File: src/rtl/imem_boot_loader.sv
// Byte-stream program loader: frames LEN_LO, LEN_HI and 4*N little-endian data bytes into
// instruction-memory word writes, holding the datapath in reset until the load completes.
// Optional trailing checksum byte is enabled by defining IMEM_BOOT_CHECKSUM_EN.
module imem_boot_loader #(
   parameter logic [31:0] BASE_ADDR      = 32'h0000_0000,
   parameter int unsigned MAX_WORDS      = 32,
   parameter int unsigned TIMEOUT_CYCLES = 1024
) (
   input  logic        clk_i,
   input  logic        reset_i,
   input  logic        byte_valid_i,
   input  logic [7:0]  byte_data_i,
   output logic        byte_ready_o,
   output logic        imem_we_o,
   output logic [31:0] imem_addr_o,
   output logic [31:0] imem_wdata_o,
   output logic        cpu_reset_o,
   output logic        done_o,
   output logic        error_o
);

   localparam int unsigned LEN_W = 16;
   localparam int unsigned TMO_W = $clog2(TIMEOUT_CYCLES + 1);
   localparam logic [LEN_W-1:0] MAX_LEN  = LEN_W'(MAX_WORDS);
   localparam logic [TMO_W-1:0] TMO_LAST = TMO_W'(TIMEOUT_CYCLES - 1);

`ifdef IMEM_BOOT_CHECKSUM_EN
   typedef enum logic [2:0] {S_LEN0, S_LEN1, S_DATA, S_CHK, S_RUN, S_ERR} state_e;
   localparam state_e S_END = S_CHK;
`else
   typedef enum logic [2:0] {S_LEN0, S_LEN1, S_DATA, S_RUN, S_ERR} state_e;
   localparam state_e S_END = S_RUN;
`endif

   state_e           state_q;
   logic [7:0]       len_lo_q;
   logic [LEN_W-1:0] len_q;
   logic [LEN_W-1:0] idx_q;
   logic [1:0]       lane_q;
   logic [23:0]      word_q;
   logic [TMO_W-1:0] tmo_q;
   logic             imem_we_q;
   logic [31:0]      imem_addr_q;
   logic [31:0]      imem_wdata_q;
   logic             cpu_reset_q;
   logic             done_q;
   logic             error_q;
`ifdef IMEM_BOOT_CHECKSUM_EN
   logic [7:0]       sum_q;
   logic [7:0]       sum_d;
`endif

   logic             load_state_c;
   logic             xfer_c;
   logic             tmo_run_c;
   logic             tmo_hit_c;
   logic             last_word_c;
   logic [LEN_W-1:0] len_d;
   logic [31:0]      word_d;
   logic [31:0]      addr_d;

   assign load_state_c = (state_q != S_RUN) && (state_q != S_ERR);
   assign xfer_c       = byte_valid_i && load_state_c;
   // Timeout window opens once LEN_LO is in and closes at S_RUN/S_ERR.
   assign tmo_run_c    = load_state_c && (state_q != S_LEN0);
   assign tmo_hit_c    = tmo_run_c && !xfer_c && (tmo_q == TMO_LAST);
   assign last_word_c  = (idx_q == (len_q - LEN_W'(1)));
   assign len_d        = {byte_data_i, len_lo_q};
   assign word_d       = {byte_data_i, word_q};
   assign addr_d       = BASE_ADDR + 32'({idx_q, 2'b00});
`ifdef IMEM_BOOT_CHECKSUM_EN
   assign sum_d        = sum_q + byte_data_i;
`endif

   assign byte_ready_o = load_state_c;
   assign imem_we_o    = imem_we_q;
   assign imem_addr_o  = imem_addr_q;
   assign imem_wdata_o = imem_wdata_q;
   assign cpu_reset_o  = cpu_reset_q;
   assign done_o       = done_q;
   assign error_o      = error_q;

   always_ff @(posedge clk_i) begin
      if (reset_i) begin
         state_q      <= S_LEN0;
         len_lo_q     <= '0;
         len_q        <= '0;
         idx_q        <= '0;
         lane_q       <= '0;
         word_q       <= '0;
         tmo_q        <= '0;
         imem_we_q    <= 1'b0;
         imem_addr_q  <= BASE_ADDR;
         imem_wdata_q <= '0;
         cpu_reset_q  <= 1'b1;
         done_q       <= 1'b0;
         error_q      <= 1'b0;
`ifdef IMEM_BOOT_CHECKSUM_EN
         sum_q        <= '0;
`endif
      end else begin
         imem_we_q <= 1'b0;

         // Release the datapath one cycle after entering S_RUN so the last write lands first.
         if (state_q == S_RUN) begin
            cpu_reset_q <= 1'b0;
            done_q      <= 1'b1;
         end

         if (xfer_c) begin
            tmo_q <= '0;
         end else if (tmo_run_c) begin
            tmo_q <= tmo_q + TMO_W'(1);
         end

`ifdef IMEM_BOOT_CHECKSUM_EN
         if (xfer_c) begin
            sum_q <= sum_d;
         end
`endif

         case (state_q)
            S_LEN0: begin
               if (xfer_c) begin
                  len_lo_q <= byte_data_i;
                  state_q  <= S_LEN1;
               end
            end

            S_LEN1: begin
               if (xfer_c) begin
                  len_q <= len_d;
                  if (len_d > MAX_LEN) begin
                     state_q <= S_ERR;
                     error_q <= 1'b1;
                  end else if (len_d == '0) begin
                     state_q <= S_END;
                  end else begin
                     state_q <= S_DATA;
                  end
               end else if (tmo_hit_c) begin
                  state_q <= S_ERR;
                  error_q <= 1'b1;
               end
            end

            S_DATA: begin
               if (xfer_c) begin
                  lane_q <= lane_q + 2'd1;
                  word_q <= word_d[31:8];
                  if (lane_q == 2'd3) begin
                     imem_we_q    <= 1'b1;
                     imem_addr_q  <= addr_d;
                     imem_wdata_q <= word_d;
                     idx_q        <= idx_q + LEN_W'(1);
                     if (last_word_c) begin
                        state_q <= S_END;
                     end
                  end
               end else if (tmo_hit_c) begin
                  state_q <= S_ERR;
                  error_q <= 1'b1;
               end
            end

`ifdef IMEM_BOOT_CHECKSUM_EN
            S_CHK: begin
               if (xfer_c) begin
                  if (sum_d == 8'h00) begin
                     state_q <= S_RUN;
                  end else begin
                     state_q <= S_ERR;
                     error_q <= 1'b1;
                  end
               end else if (tmo_hit_c) begin
                  state_q <= S_ERR;
                  error_q <= 1'b1;
               end
            end
`endif

            S_RUN, S_ERR: begin
            end

            default: begin
               state_q <= S_ERR;
               error_q <= 1'b1;
            end
         endcase
      end
   end

endmodule

File: config.mk
export PLATFORM = asap7
export DESIGN_NAME = imem_boot_loader
export DESIGN_NICKNAME = d
export VERILOG_FILES = /design/src/rtl/imem_boot_loader.sv
export SDC_FILE = /design/constraint.sdc
export NUM_CORES = 1
export LEC_CHECK = 0
export BUFFER_PORTS_ARGS = -buffer_cell BUFx2_ASAP7_75t_R
export CORE_ASPECT_RATIO = 2
export CORE_MARGIN = 1.2
export CORE_UTILIZATION = 53
export CORNER = TC
export CTS_CLUSTER_SIZE = 20
export DETAILED_ROUTE_END_ITERATION = 10
export PLACE_DENSITY = 0.75
export SKIP_CTS_REPAIR_TIMING = 1
export SYNTH_ARGS = -nofsm -noshare
export SYNTH_HDL_FRONTEND = slang
export SYNTH_SLANG_ARGS = --single-unit
File: constraint.sdc
# times in ps, capacitances in fF
create_clock -name clk_i -period 635 [get_ports clk_i]
set_input_delay 63.5 -clock clk_i [delete_from_list [all_inputs] [get_ports clk_i]]
set_output_delay 63.5 -clock clk_i [all_outputs]
set_load 1 [all_outputs]
Word-level counts from Yosys, hierarchy flattened
Index checks and enable logic that the tools add are counted.
{"block": "word_totals", "ff_bits": 132, "inputBits": 11, "word_cells": 70}
{"block": "op_classes", "addsub": 4, "magnitude_cmp": 1, "eq_ne": 14, "mux": 15, "bitwise": 4, "n_reduce_logical": 19}
{"operator": "$mux W3", "n": 7}
{"operator": "$add A16 B1 Y16 const B", "n": 1}
{"operator": "$eq A16 B16 Y1", "n": 1}
{"operator": "$gt A16 B6 Y1 const B", "n": 1}
{"operator": "$logic_not A16 Y1", "n": 1}
{"operator": "$sub A16 B1 Y16 const B", "n": 1}
{"operator": "$ne A3 B3 Y1 const B", "n": 4}
{"operator": "$pmux W3 S4", "n": 1}
{"operator": "$add A11 B1 Y11 const B", "n": 1}
{"operator": "$eq A11 B10 Y1 const B", "n": 1}
{"operator": "$eq A3 B2 Y1 const B", "n": 2}
{"operator": "$mux W1", "n": 6}
{"operator": "$reduce_and A2 Y1", "n": 3}
{"operator": "$reduce_and A3 Y1", "n": 2}
{"operator": "$reduce_or A3 Y1", "n": 2}
{"operator": "$logic_and A1 B1 Y1", "n": 5}
{"operator": "$ne A2 B2 Y1 const B", "n": 2}
{"operator": "$not A1 Y1", "n": 4}
{"operator": "$reduce_and A4 Y1", "n": 1}
{"operator": "$reduce_or A2 Y1", "n": 2}
{"operator": "$eq A3 B1 Y1 const B", "n": 1}
{"operator": "$eq A3 B3 Y1 const B", "n": 1}
{"operator": "$logic_not A3 Y1", "n": 1}
{"operator": "$ne A3 B2 Y1 const B", "n": 1}
{"operator": "other kinds (5)", "n": 5}

Logic depth before layout (Yosys ltp)
Gate-level depths: netlist of the first run.
{"block": "depth", "ltp_word": 9, "depth_mapped": 9, "mapped_depth_nobuf": 7}

Worst setup path after synthesis of the first run
Ideal clock, no wire load.
{"block": "synth_timing", "kind": "register -> register", "from": "register len_q[0]", "to": "register state_q[2]", "arrival_ps": 346.5, "setup_slack_ps": 268.0, "path_stages_with_launch": 8, "cell_sequence": "DFFHQNx1 AND5x1 AND5x1 XNOR2x2 OR4x1 OR5x1 OA21x2 AOI221x1"}
{"block": "synth_via", "elab_chain_len": 4}
{"element": "start: declaration", "line_no": "37", "text": "logic [LEN_W-1:0] len_q;"}
{"element": "start signal: assignment", "line_no": "132", "text": "len_q <= len_d;"}
{"element": "$sub A16 B1 Y16", "line_no": "67", "text": "assign last_word_c = (idx_q == (len_q - LEN_W'(1)));"}
{"element": "$eq A16 B16 Y1", "line_no": "67"}
{"element": "$ne A3 B3 Y1 (no source line)"}
{"element": "$reduce_and A4 Y1 (no source line)"}
{"element": "end signal: assignment", "line_no": "85", "text": "state_q <= S_LEN0;"}
{"element": "end signal: assignment", "line_no": "126", "text": "state_q <= S_LEN1;"}
{"element": "end signal: assignment", "line_no": "134", "text": "state_q <= S_ERR;"}
{"element": "end: declaration", "line_no": "35", "text": "state_e state_q;"}
No other way between the ends.
A chain may end at the register's enable or synchronous reset.

Worst setup path after layout of the first run
{"block": "layout_timing", "from": "register state_q[1]", "to": "register imem_addr_q[15] (netlist: imem_addr_o[15])"}
{"block": "layout_via", "elab_chain_len": 4, "elab_cells_between_ends": 6, "classes_between": "eq/ne (3); reduce/logical (3)"}
{"element": "$ne A3 B2 Y1 / $ne A3 B3 Y1 (equally long branches)", "line_no": "62", "text": "assign load_state_c = (state_q != S_RUN) && (state_q != S_ERR);"}
{"element": "$logic_and A1 B1 Y1", "line_no": "62"}
{"element": "$logic_and A1 B1 Y1", "line_no": "63", "text": "assign xfer_c = byte_valid_i && load_state_c;"}
{"element": "$reduce_and A3 Y1 (no source line) (*)"}
{"element": "end signal: assignment", "line_no": "153", "text": "imem_addr_q <= addr_d;"}
{"element": "end: declaration", "line_no": "43", "text": "logic [31:0] imem_addr_q;"}
Every way passes the cells marked *; elsewhere a longest branch is shown, timed or not.

==> metrics, run 1 <==
status finished, final reports clean; Critical Path RT 704 ps; CP startpoint kind flip-flop; first-pass GRT wire length 2.59 mm; IO Port Bufs 63; Pleak 95.6 nW; Slew @ Worst Pin 199 ps; register area share after synthesis 43.5%; vias 5715; Die Area 238 um2; CP startpoint state_q[1]$_SDFFE_PP0P_; width of the die 11.5 um; crit path to imem_addr_o[15]$_SDFFE_PP0P_; vias in the first global route 5432; Initial Util 53.9%; final hold viol count 0; Post-DRT Antenna Nets 0; Tcrit/Tclk final 64.4%; router iterations before antenna repair 4; pwr dens 6500 mW/mm2; Avg Inst Size Synth 0.131 um2; fin area 99.4 um2; ys flop type DFFHQNx1; Cells after Synth 677; Crit Path Category reg2reg; routability cong. 0.546; setup slack, reg-to-reg 226 ps; # rows 67; clock skew 5.50 ps; TritonCTS clock tree built; post-layout net count 729; synth-to-layout area growth 12.5%; setup violators final 0; Yosys cell types 32; Synth top area share 43.5%; Residual DRC 0; CTS Buf Count 17; reg-to-reg endpoint imem_addr_o[15]$_SDFFE_PP0P_; Worst setup EP type flip-flop; largest net degree at the start of global routing 66; data arrival time of the worst path 477 ps; leading cell types by count after synthesis 132 x DFFHQNx1, 114 x NAND2x1, 100 x OA211x2; Post-Route Setup TNS 0 ps; DP HPWL 1.20 mm; H-tree levels 4; Post-synth ARST share 0%; number of diodes 0; I/O pin total 80; die outline height 20.7 um; max cap viols 0; Yosys top cell by area DFFHQNx1; CTS root buf BUFx4; GR Overflow Total 0; synthesized flop and latch total 132; Wirelength per Cell 1.87 um; DP Area 93.4 um2; worst vdd ir 2.62 mV; min cycle time layout 409 ps; worst r2r src state_q[1]$_SDFFE_PP0P_; detailed router's first-iteration violation count 130; Netlist Area Pre-Place 88.4 um2; fmax 2450 MHz; share of layout cells above drive strength 1 36.4%; total detailed-routing wirelength 1.62 mm; Vias/cell 6.61; worst r2r path cells 4; Skew-Pair Late Insertion Delay 84 ps; Filler cells 837; RSZ-0062 raised after global routing no; most common cell in the netlist DFFHQNx1; Slew Limit Headroom 37.7%; worst-path fanout max 38; Worst-path clk slew 16 ps; Max Buffers Root-to-Sink 2; Core ar. 164 um2; CTS Sinks 132; Synth warnings 1; largest cells by area after synthesis DFFHQNx1 44%, OA211x2 13%, NAND2x1 11%; Slew Limit Fails 0; GRT Util Overall 8.37%; HP Class in2reg
[layout make-up]
cell class	instances	area [um2]	area share, %
clock buffers	23	5.07	5.10
clock inverters	9	0.933	0.938
inverters	95	4.18	4.21
multi-input cells	390	41.3	41.5
flip-flops and latches	132	38.5	38.7
well taps	134	3.91	3.93
tie cells	16	0.700	0.704
repair buffers	66	4.86	4.88
[state kept, by name, indices dropped and copies added, names as in the netlist]
name / cells
word_q: 24
error_o: 1
imem_addr_o: 16
imem_we_o: 1
tmo_q: 11
len_q: 16
len_lo_q: 8
cpu_reset_o: 1
state_q: 3
imem_wdata_o: 32
lane_q: 2
done_o: 1
idx_q: 16
[layer usage]
metal	track usage, %	wire [um]	up-vias
M5	2.96	64	0
M7	0	0	-
M2	14.7	528	3095
M1	-	-	2312
M4	2.42	79	73
M3	20.0	946	235
M6	0	0	0
[power breakdown]
group | internal, mW | switching [mW]
clock network | 0.177 | 0.111
logic | 0.0469 | 0.0418
registers | 0.259 | 0.0107
[cells in the final DEF (no fill, tap or decap), types with 2 or more instances in the layout]
cell	count
TIELOx1	16
BUFx3	3
OR4x1	7
OR3x1	16
DFFHQNx1	132
AND3x1	26
AOI21x1	4
INVx5	5
XNOR2x2	21
BUFx10	17
AND4x1	12
OA21x2	8
BUFx2	64
AOI211x1	4
INVx6	3
XOR2x2	9
INVx2	2
NAND2x1	114
BUFx24	3
AND5x1	6
OR2x2	12
INVx1	93
OA211x2	100
AO21x1	6
AND2x2	14
NAND3x1	3
NOR2x1	9
OR5x1	6
OAI21x1	7
[cell families after synthesis]
group	after synthesis	share of synthesized area, %
and+or+nand+nor	227	23.6
AOI/OAI and AO/OA	131	17.4
buffers and inverters	154	9.70
adders and majority gates	1	0.148
other	1	0.0495
xor gates and xnor gates	31	5.64
DFF	132	43.5
[worst min-delay path by stage]
stage | startpoint | to | cells after the start
6_report | reset_i | done_o$_SDFFE_PP0P_ | 2
5_1_grt | reset_i | done_o$_SDFFE_PP0P_ | 2
4_1_cts | reset_i | done_o$_SDFFE_PP0P_ | 2
3_5_place_dp | done_o$_SDFFE_PP0P_ | done_o$_SDFFE_PP0P_ | 1
3_3_place_gp | done_o$_SDFFE_PP0P_ | done_o$_SDFFE_PP0P_ | 1
2_1_floorplan | done_o$_SDFFE_PP0P_ | done_o$_SDFFE_PP0P_ | 1
[stage by stage]
stage          util, %  worst slack [ps]  cells  hold slack, ps  total power, mW
3_5_place_dp      56.9               226    833            55.0            0.366
3_3_place_gp      56.9               231    833            53.9            0.364
5_1_grt           60.6               211    865            13.7            0.660
6_report          60.6               226    865            17.9            0.646
2_1_floorplan        -               268    692            52.2            0.360
4_1_cts           60.6               230    865            14.7            0.648
[worst max-delay path: stages (launching register included)]
cell and delay, ps:
DFFHQNx1 89, INVx1 34, AND4x1 98, AND2x2 101
OA211x2 52
No activity file was read; power rests on OpenSTA's default activity.
==> run 2, diff against run 1 <==
- ABC_AREA: default -> 1
- clock period: 635 -> 400 ps (I/O delays scaled with it)
==> run 2 against run 1 <==
Clock-buffer cell count increased by 6. Global-route usage increased by 0.26 points. Synthesized cell count grew 1.8%. Critical path type unchanged. Wire length up 2.3%. Largest power group unchanged.
==> metrics, run 2 <==
H-tree levels 4 (unchanged); register area share after synthesis 43.3% (-0.24 points); post-layout net count 770 (+5.6%); Slowest-stage cell, CP DFFHQNx1; Synth top area share 43.3% (-0.24 points); Core ar. 164 um2 (unchanged); worst-path fanout max 9 (-76%); Die Area 239 um2 (+0.46%); GRT Util Overall 8.63% (+0.26 points); fin area 103 um2 (+3.5%); Pleak 94.7 nW (-0.89%); router iterations before antenna repair 4 (unchanged); GR Overflow Total 0 (unchanged); most common cell in the netlist DFFHQNx1; Crit Path Category reg2reg; I/O pin total 80 (unchanged); ys flop type DFFHQNx1; HP Class in2reg; Wirelength per Cell 1.83 um (-2.3%); DP Area 95.3 um2 (+2.0%); share of layout cells above drive strength 1 32.5% (-3.9 points); die outline height 20.7 um (+0.24%); vias in the first global route 5605 (+3.2%); stages on the worst setup path 9 (+5); Worst-path clk slew 15 ps (about the same); reg-to-reg endpoint idx_q[15]$_SDFFE_PP0P_; first-pass GRT wire length 2.68 mm (+3.2%); CP dominant cell by count AND3x1; Synth warnings 1 (unchanged); status finished, final reports clean; Slew Limit Headroom 56.5% (+19 points); synthesized flop and latch total 132 (unchanged); Post-Route Setup TNS 0 ps (unchanged); hold_sp byte_data_i[7]; most common cell after layout, fill and taps aside DFFHQNx1; CTS root buf BUFx4; XOR/XNOR share of the synthesized area 3.46% (-2.2 points); Initial Util 54.2% (+0.30 points); Crit path max-delay family simple AND/OR/NAND/NOR gates; data arrival time of the worst path 420 ps (-58 ps); commonest cells after routing, fill and taps aside 132 x DFFHQNx1, 128 x INVx1, 75 x BUFx2; routability cong. 0.562 (+3.1%); width of the die 11.6 um (+0.22%); CP cell instances INVx3 -> AND3x4 -> AND3x1 -> AND2x2 -> AND3x1 -> NAND2x2 -> OAI21x1 -> NAND2x1 -> NOR2x1; worst hold slack 4.16 ps (-13.7 ps); number of diodes 0 (unchanged); Adder-Cell Fraction of Synth Area 0% (-0.15 points); final hold viol count 0 (unchanged); detailed router's first-iteration violation count 78 (-40%); Max Buffers Root-to-Sink 2 (unchanged); vias 5765 (+0.87%); Cells after Synth 689 (+1.8%); max FFs per register 32 (unchanged); Yosys cell types 33 (+3.1%); min cycle time layout 350 ps (-58.4 ps); Avg Inst Size Synth 0.129 um2 (-1.2%); CTS Sinks 132 (unchanged); Slew @ Worst Pin 139 ps (-60.3 ps); DP HPWL 1.25 mm (+4.1%); IO Port Bufs 63 (unchanged); Critical Path RT 469 ps (-234 ps); # rows 67 (unchanged); Yosys top cell by area DFFHQNx1; worst r2r src state_q[1]$_SDFFE_PP0P_; hold path endpoint imem_wdata_o[31]$_SDFFE_PP0P_; RSZ-0062 raised after global routing no; Cells on Worst Hold Path 3 (+1); setup slack, reg-to-reg 50 ps (-177 ps); Vias/cell 6.36 (-3.7%); total detailed-routing wirelength 1.66 mm (+2.3%); pwr dens 14200 mW/mm2 (+120%); Tcrit/Tclk final 87.6% (+23 points); leading cell types by count after synthesis 132 x DFFHQNx1, 129 x INVx1, 73 x OA21x2; CTS Buf Count 17 (unchanged); max cap viols 0 (unchanged); max incr delay on CP 66 ps (-35 ps); synth-to-layout area growth 15.8%; Simple-Gate Fraction of Synth Area 18.1% (-5.4 points); Total Power 1.46 mW (+130%); fmax 2860 MHz (+17%); TritonCTS clock tree built; Worst setup EP type flip-flop; Post-synth ARST share 0% (unchanged); main combinational cell family by area after synthesis compound AO/OA/AOI/OAI gates; clock skew 5.24 ps (-0.258 ps); largest net degree at the start of global routing 46 (-30%); Slew Limit Fails 0 (unchanged); Residual DRC 0 (unchanged); compound-gate portion of the synthesized area 24.7% (+7.3 points); CP startpoint kind flip-flop; worst vdd ir 5.69 mV (+120%); Post-DRT Antenna Nets 0 (unchanged); worst r2r path cells 9 (+5); largest cells by area after synthesis DFFHQNx1 43%, OA21x2 8.4%, AO22x1 6.8%; Crit path buffers/inverters 1 (unchanged); setup violators final 0 (unchanged); Skew-Pair Late Insertion Delay 84 ps (about the same); Netlist Area Pre-Place 88.9 um2 (+0.56%)
-- run 2: stage by stage --
step,utilization [%],instances,setup WS [ps]
after floorplan,-,704,75.9
after global placement,58.1,864,60.3
after detailed placement,58.1,864,50.8
after CTS,62.3,896,51.0
after global routing,62.7,906,38.9
final,62.7,906,49.7
-- run 2: area by class of cell --
cell class	count	area (um2)
clock buffers	29	6.55
tie cells	16	0.700
repair buffers	81	6.02
inverters	132	5.85
clock inverters	3	0.335
fillers	884	61.2
multi-input cells	379	41.1
well taps	134	3.91
flip-flops and latches	132	38.5
-- run 2: how the worst max path moves through the flow --
stage	from	endpoint	slack [ps]
after floorplan	len_q[0]$_SDFFE_PP0P_	state_q[1]$_SDFFE_PP0P_	76
after global placement	state_q[1]$_SDFFE_PP0P_	idx_q[15]$_SDFFE_PP0P_	60
after detailed placement	state_q[1]$_SDFFE_PP0P_	idx_q[15]$_SDFFE_PP0P_	51
after CTS	state_q[1]$_SDFFE_PP0P_	idx_q[15]$_SDFFE_PP0P_	51
after global routing	state_q[1]$_SDFFE_PP0P_	idx_q[15]$_SDFFE_PP0P_	39
final	state_q[1]$_SDFFE_PP0P_	idx_q[15]$_SDFFE_PP0P_	50
-- run 2: where the power goes --
| group | switching [mW] | total (mW) | internal [mW] |
|---|---|---|---|
| clock network | 0.165 | 0.514 | 0.349 |
| registers | 0.0365 | 0.504 | 0.468 |
| logic | 0.242 | 0.446 | 0.204 |
| total | 0.443 | 1.46 | 1.02 |
-- run 2: worst min-delay path, delay by kind of cell --
family / cells / cell delay, ps
AOI/OAI and AO/OA: 1 / 22
buffers and inverters: 2 / 38
-- run 2: logic make-up (layout without fill, tap and decap cells) --
kind of cell | Yosys count | after routing
AOI/OAI and AO/OA | 197 | 197
buffers and inverters | 177 | 245
and+or+nand+nor | 163 | 163
DFF | 132 | 132
xor gates and xnor gates | 19 | 19
other | 1 | 16
-- run 2: layer usage --
layer | vias to the layer above | routed length, um | track usage [%]
M1 | 2338 | - | -
M2 | 3130 | 564 | 15.8
M3 | 225 | 961 | 20.4
M4 | 72 | 71 | 2.15
M5 | 0 | 58 | 3.05
M6 | 0 | 0 | 0
M7 | - | 0 | 0
==> run 3, diff against run 2 <==
- BUFFER_PORTS_ARGS: -buffer_cell BUFx2_ASAP7_75t_R -> -buffer_cell BUFx4_ASAP7_75t_R
==> run 3 against run 2 <==
Clock-buffer cell count down 7. Sequential power about the same. Die area did not move. Critical endpoint unchanged.
==> metrics, run 3 (synthesis results as in run 2) <==
CP startpoint kind flip-flop; Post-Place Setup Slack 53.8 ps (+3.04 ps); most common cell after layout, fill and taps aside DFFHQNx1; commonest cells after routing, fill and taps aside 132 x DFFHQNx1, 128 x INVx1, 73 x OA21x2; total detailed-routing wirelength 1.61 mm (-3.0%); Sw Ratio 32.7% (+2.4 points); data arrival time of the worst path 415 ps (-5 ps); status finished, final reports clean; final hold viol count 0 (unchanged); Core ar. 164 um2 (unchanged); Cells on Worst Hold Path 3 (unchanged); Int Power 924 uW (-9.5%); hold_sp byte_data_i[7]; Wirelength per Cell 1.77 um (-2.9%); Pleak 98.0 nW (+3.4%); setup slack, reg-to-reg 53 ps (+3 ps); hold path endpoint imem_wdata_o[31]$_SDFFE_PP0P_; IO Port Bufs 63 (unchanged); I/O pin total 80 (unchanged); # rows 67 (unchanged); Initial Util 54.2% (unchanged); number of diodes 0 (unchanged); max cap viols 0 (unchanged); CP dominant cell by count AND3x1; CTS root buf BUFx4; router iterations before antenna repair 4 (unchanged); Residual DRC 0 (unchanged); Seq pwr share 36.7% (+2.3 points); vias in the first global route 5568 (-0.66%); Vias/cell 6.32 (-0.74%); width of the die 11.6 um (unchanged); Die Area 239 um2 (unchanged); CTS Buf Count 17 (unchanged); synth-to-layout area growth 16.7%; worst r2r src state_q[1]$_SDFFE_PP0P_; Slowest-stage cell, CP DFFHQNx1; first-pass GRT wire length 2.63 mm (-1.9%); Max Buffers Root-to-Sink 2 (unchanged); die outline height 20.7 um (unchanged); max incr delay on CP 67 ps (about the same); DP HPWL 1.22 mm (-2.0%); worst r2r path cells 9 (unchanged); detailed router's first-iteration violation count 159 (+100%); Slew Limit Headroom 54.7% (-1.9 points); max FFs per register 32 (unchanged); GRT Util Overall 8.39% (-0.23 points); routability cong. 0.551 (-2.0%); clock skew 6.42 ps (+1.18 ps); Slew @ Worst Pin 145 ps (+6.03 ps); pwr dens 13200 mW/mm2 (-7.0%); Finished Core Util 63.2% (+0.50 points); share of layout cells above drive strength 1 32.4% (-0.088 points); worst vdd ir 3.92 mV (-31%); min cycle time layout 347 ps (-3.23 ps); vias 5716 (-0.85%); Post-DRT Antenna Nets 0 (unchanged); H-tree levels 4 (unchanged); Worst-path clk slew 17 ps (+2 ps); Skew-Pair Late Insertion Delay 84 ps (about the same); TritonCTS clock tree built; GR Overflow Total 0 (unchanged); post-layout net count 769 (-0.13%); Critical Path RT 468 ps (about the same); CTS Sinks 132 (unchanged); Post-Route Setup TNS 0 ps (unchanged); Clk pwr share 30.8% (-4.3 points); CP cell instances INVx3 -> AND3x4 -> AND3x1 -> AND2x2 -> AND3x1 -> NAND2x2 -> OAI21x1 -> NAND2x1 -> NOR2x1; Crit Path Category reg2reg; RSZ-0062 raised after global routing no; logic gate share of total power 32.5% (+2.0 points); worst hold slack 5.74 ps (+1.57 ps); setup violators final 0 (unchanged); HP Class in2reg; Slew Limit Fails 0 (unchanged); worst-path fanout max 9 (unchanged); Worst setup EP type flip-flop; CP startpoint state_q[1]$_SDFFE_PP0P_; largest net degree at the start of global routing 46 (unchanged); fmax 2880 MHz (+0.93%); reg-to-reg endpoint idx_q[15]$_SDFFE_PP0P_; NetSw 449 uW (+1.3%); PnR worst setup slack 53.0 ps (+3.23 ps); Tcrit/Tclk final 86.8% (-0.81 points)
## run 3: cell count changes in the layout (fill, tap and decap cells not counted)
cell	before	now
INVx5	1	3
BUFx2	75	9
BUFx4	1	64
CKINVDCx5p33	0	2
BUFx4f	2	1
BUFx24	5	1
INVx3	1	4
## run 3: critical path, delay by kind of cell (launching register included)
| kind | cells | cell delay [ps] |
|---|---|---|
| DFF | 1 | 67 |
| and+or+nand+nor | 7 | 226 |
| AOI/OAI and AO/OA | 1 | 18 |
| buffers and inverters | 1 | 19 |
## run 3: metrics by stage
step / area (um2) / instances / total power, mW
final: 104 / 905 / 1.37
after global routing: 104 / 905 / 1.41
after CTS: 103 / 896 / 1.38
after detailed placement: 97.2 / 864 / 0.960
after global placement: 97.2 / 864 / 0.954
after floorplan: 89.6 / 704 / 0.918
## run 3: how the worst max path moves through the flow
stage / end / slack [ps] / cells after the start
floorplan: state_q[1]$_SDFFE_PP0P_ / 76 / 10
global placement: idx_q[15]$_SDFFE_PP0P_ / 63 / 9
detailed placement: idx_q[15]$_SDFFE_PP0P_ / 54 / 9
CTS: idx_q[15]$_SDFFE_PP0P_ / 52 / 9
global route: idx_q[15]$_SDFFE_PP0P_ / 44 / 9
finish: idx_q[15]$_SDFFE_PP0P_ / 53 / 9
## run 3: power by group through the flow
| stage | Sequential, mW | Clock [mW] | Combinational (mW) |
|---|---|---|---|
| after floorplan | 0.511 | 0 | 0.407 |
| after global placement | 0.516 | 0 | 0.438 |
| after detailed placement | 0.517 | 0 | 0.443 |
| after CTS | 0.504 | 0.426 | 0.445 |
| after global routing | 0.505 | 0.440 | 0.467 |
| final | 0.504 | 0.423 | 0.446 |
## run 3: metal layers
metal  GRT usage (%)  wire [um]
M7                 0          0
M6                 0          0
M5              2.95         58
M4              2.00         71
M3              19.8        919
M2              15.5        556
## run 3: area by class of cell
| type | instances | area [um2] |
|---|---|---|
| Tie cell | 16 | 0.700 |
| Timing Repair Buffer | 80 | 7.79 |
| Clock buffer | 22 | 4.53 |
| Sequential cell | 132 | 38.5 |
| Multi-Input combinational cell | 379 | 41.1 |
| Fill cell | 879 | 60.3 |
| Inverter | 132 | 5.85 |
| Tap cell | 134 | 3.91 |
| Clock inverter | 10 | 1.40 |
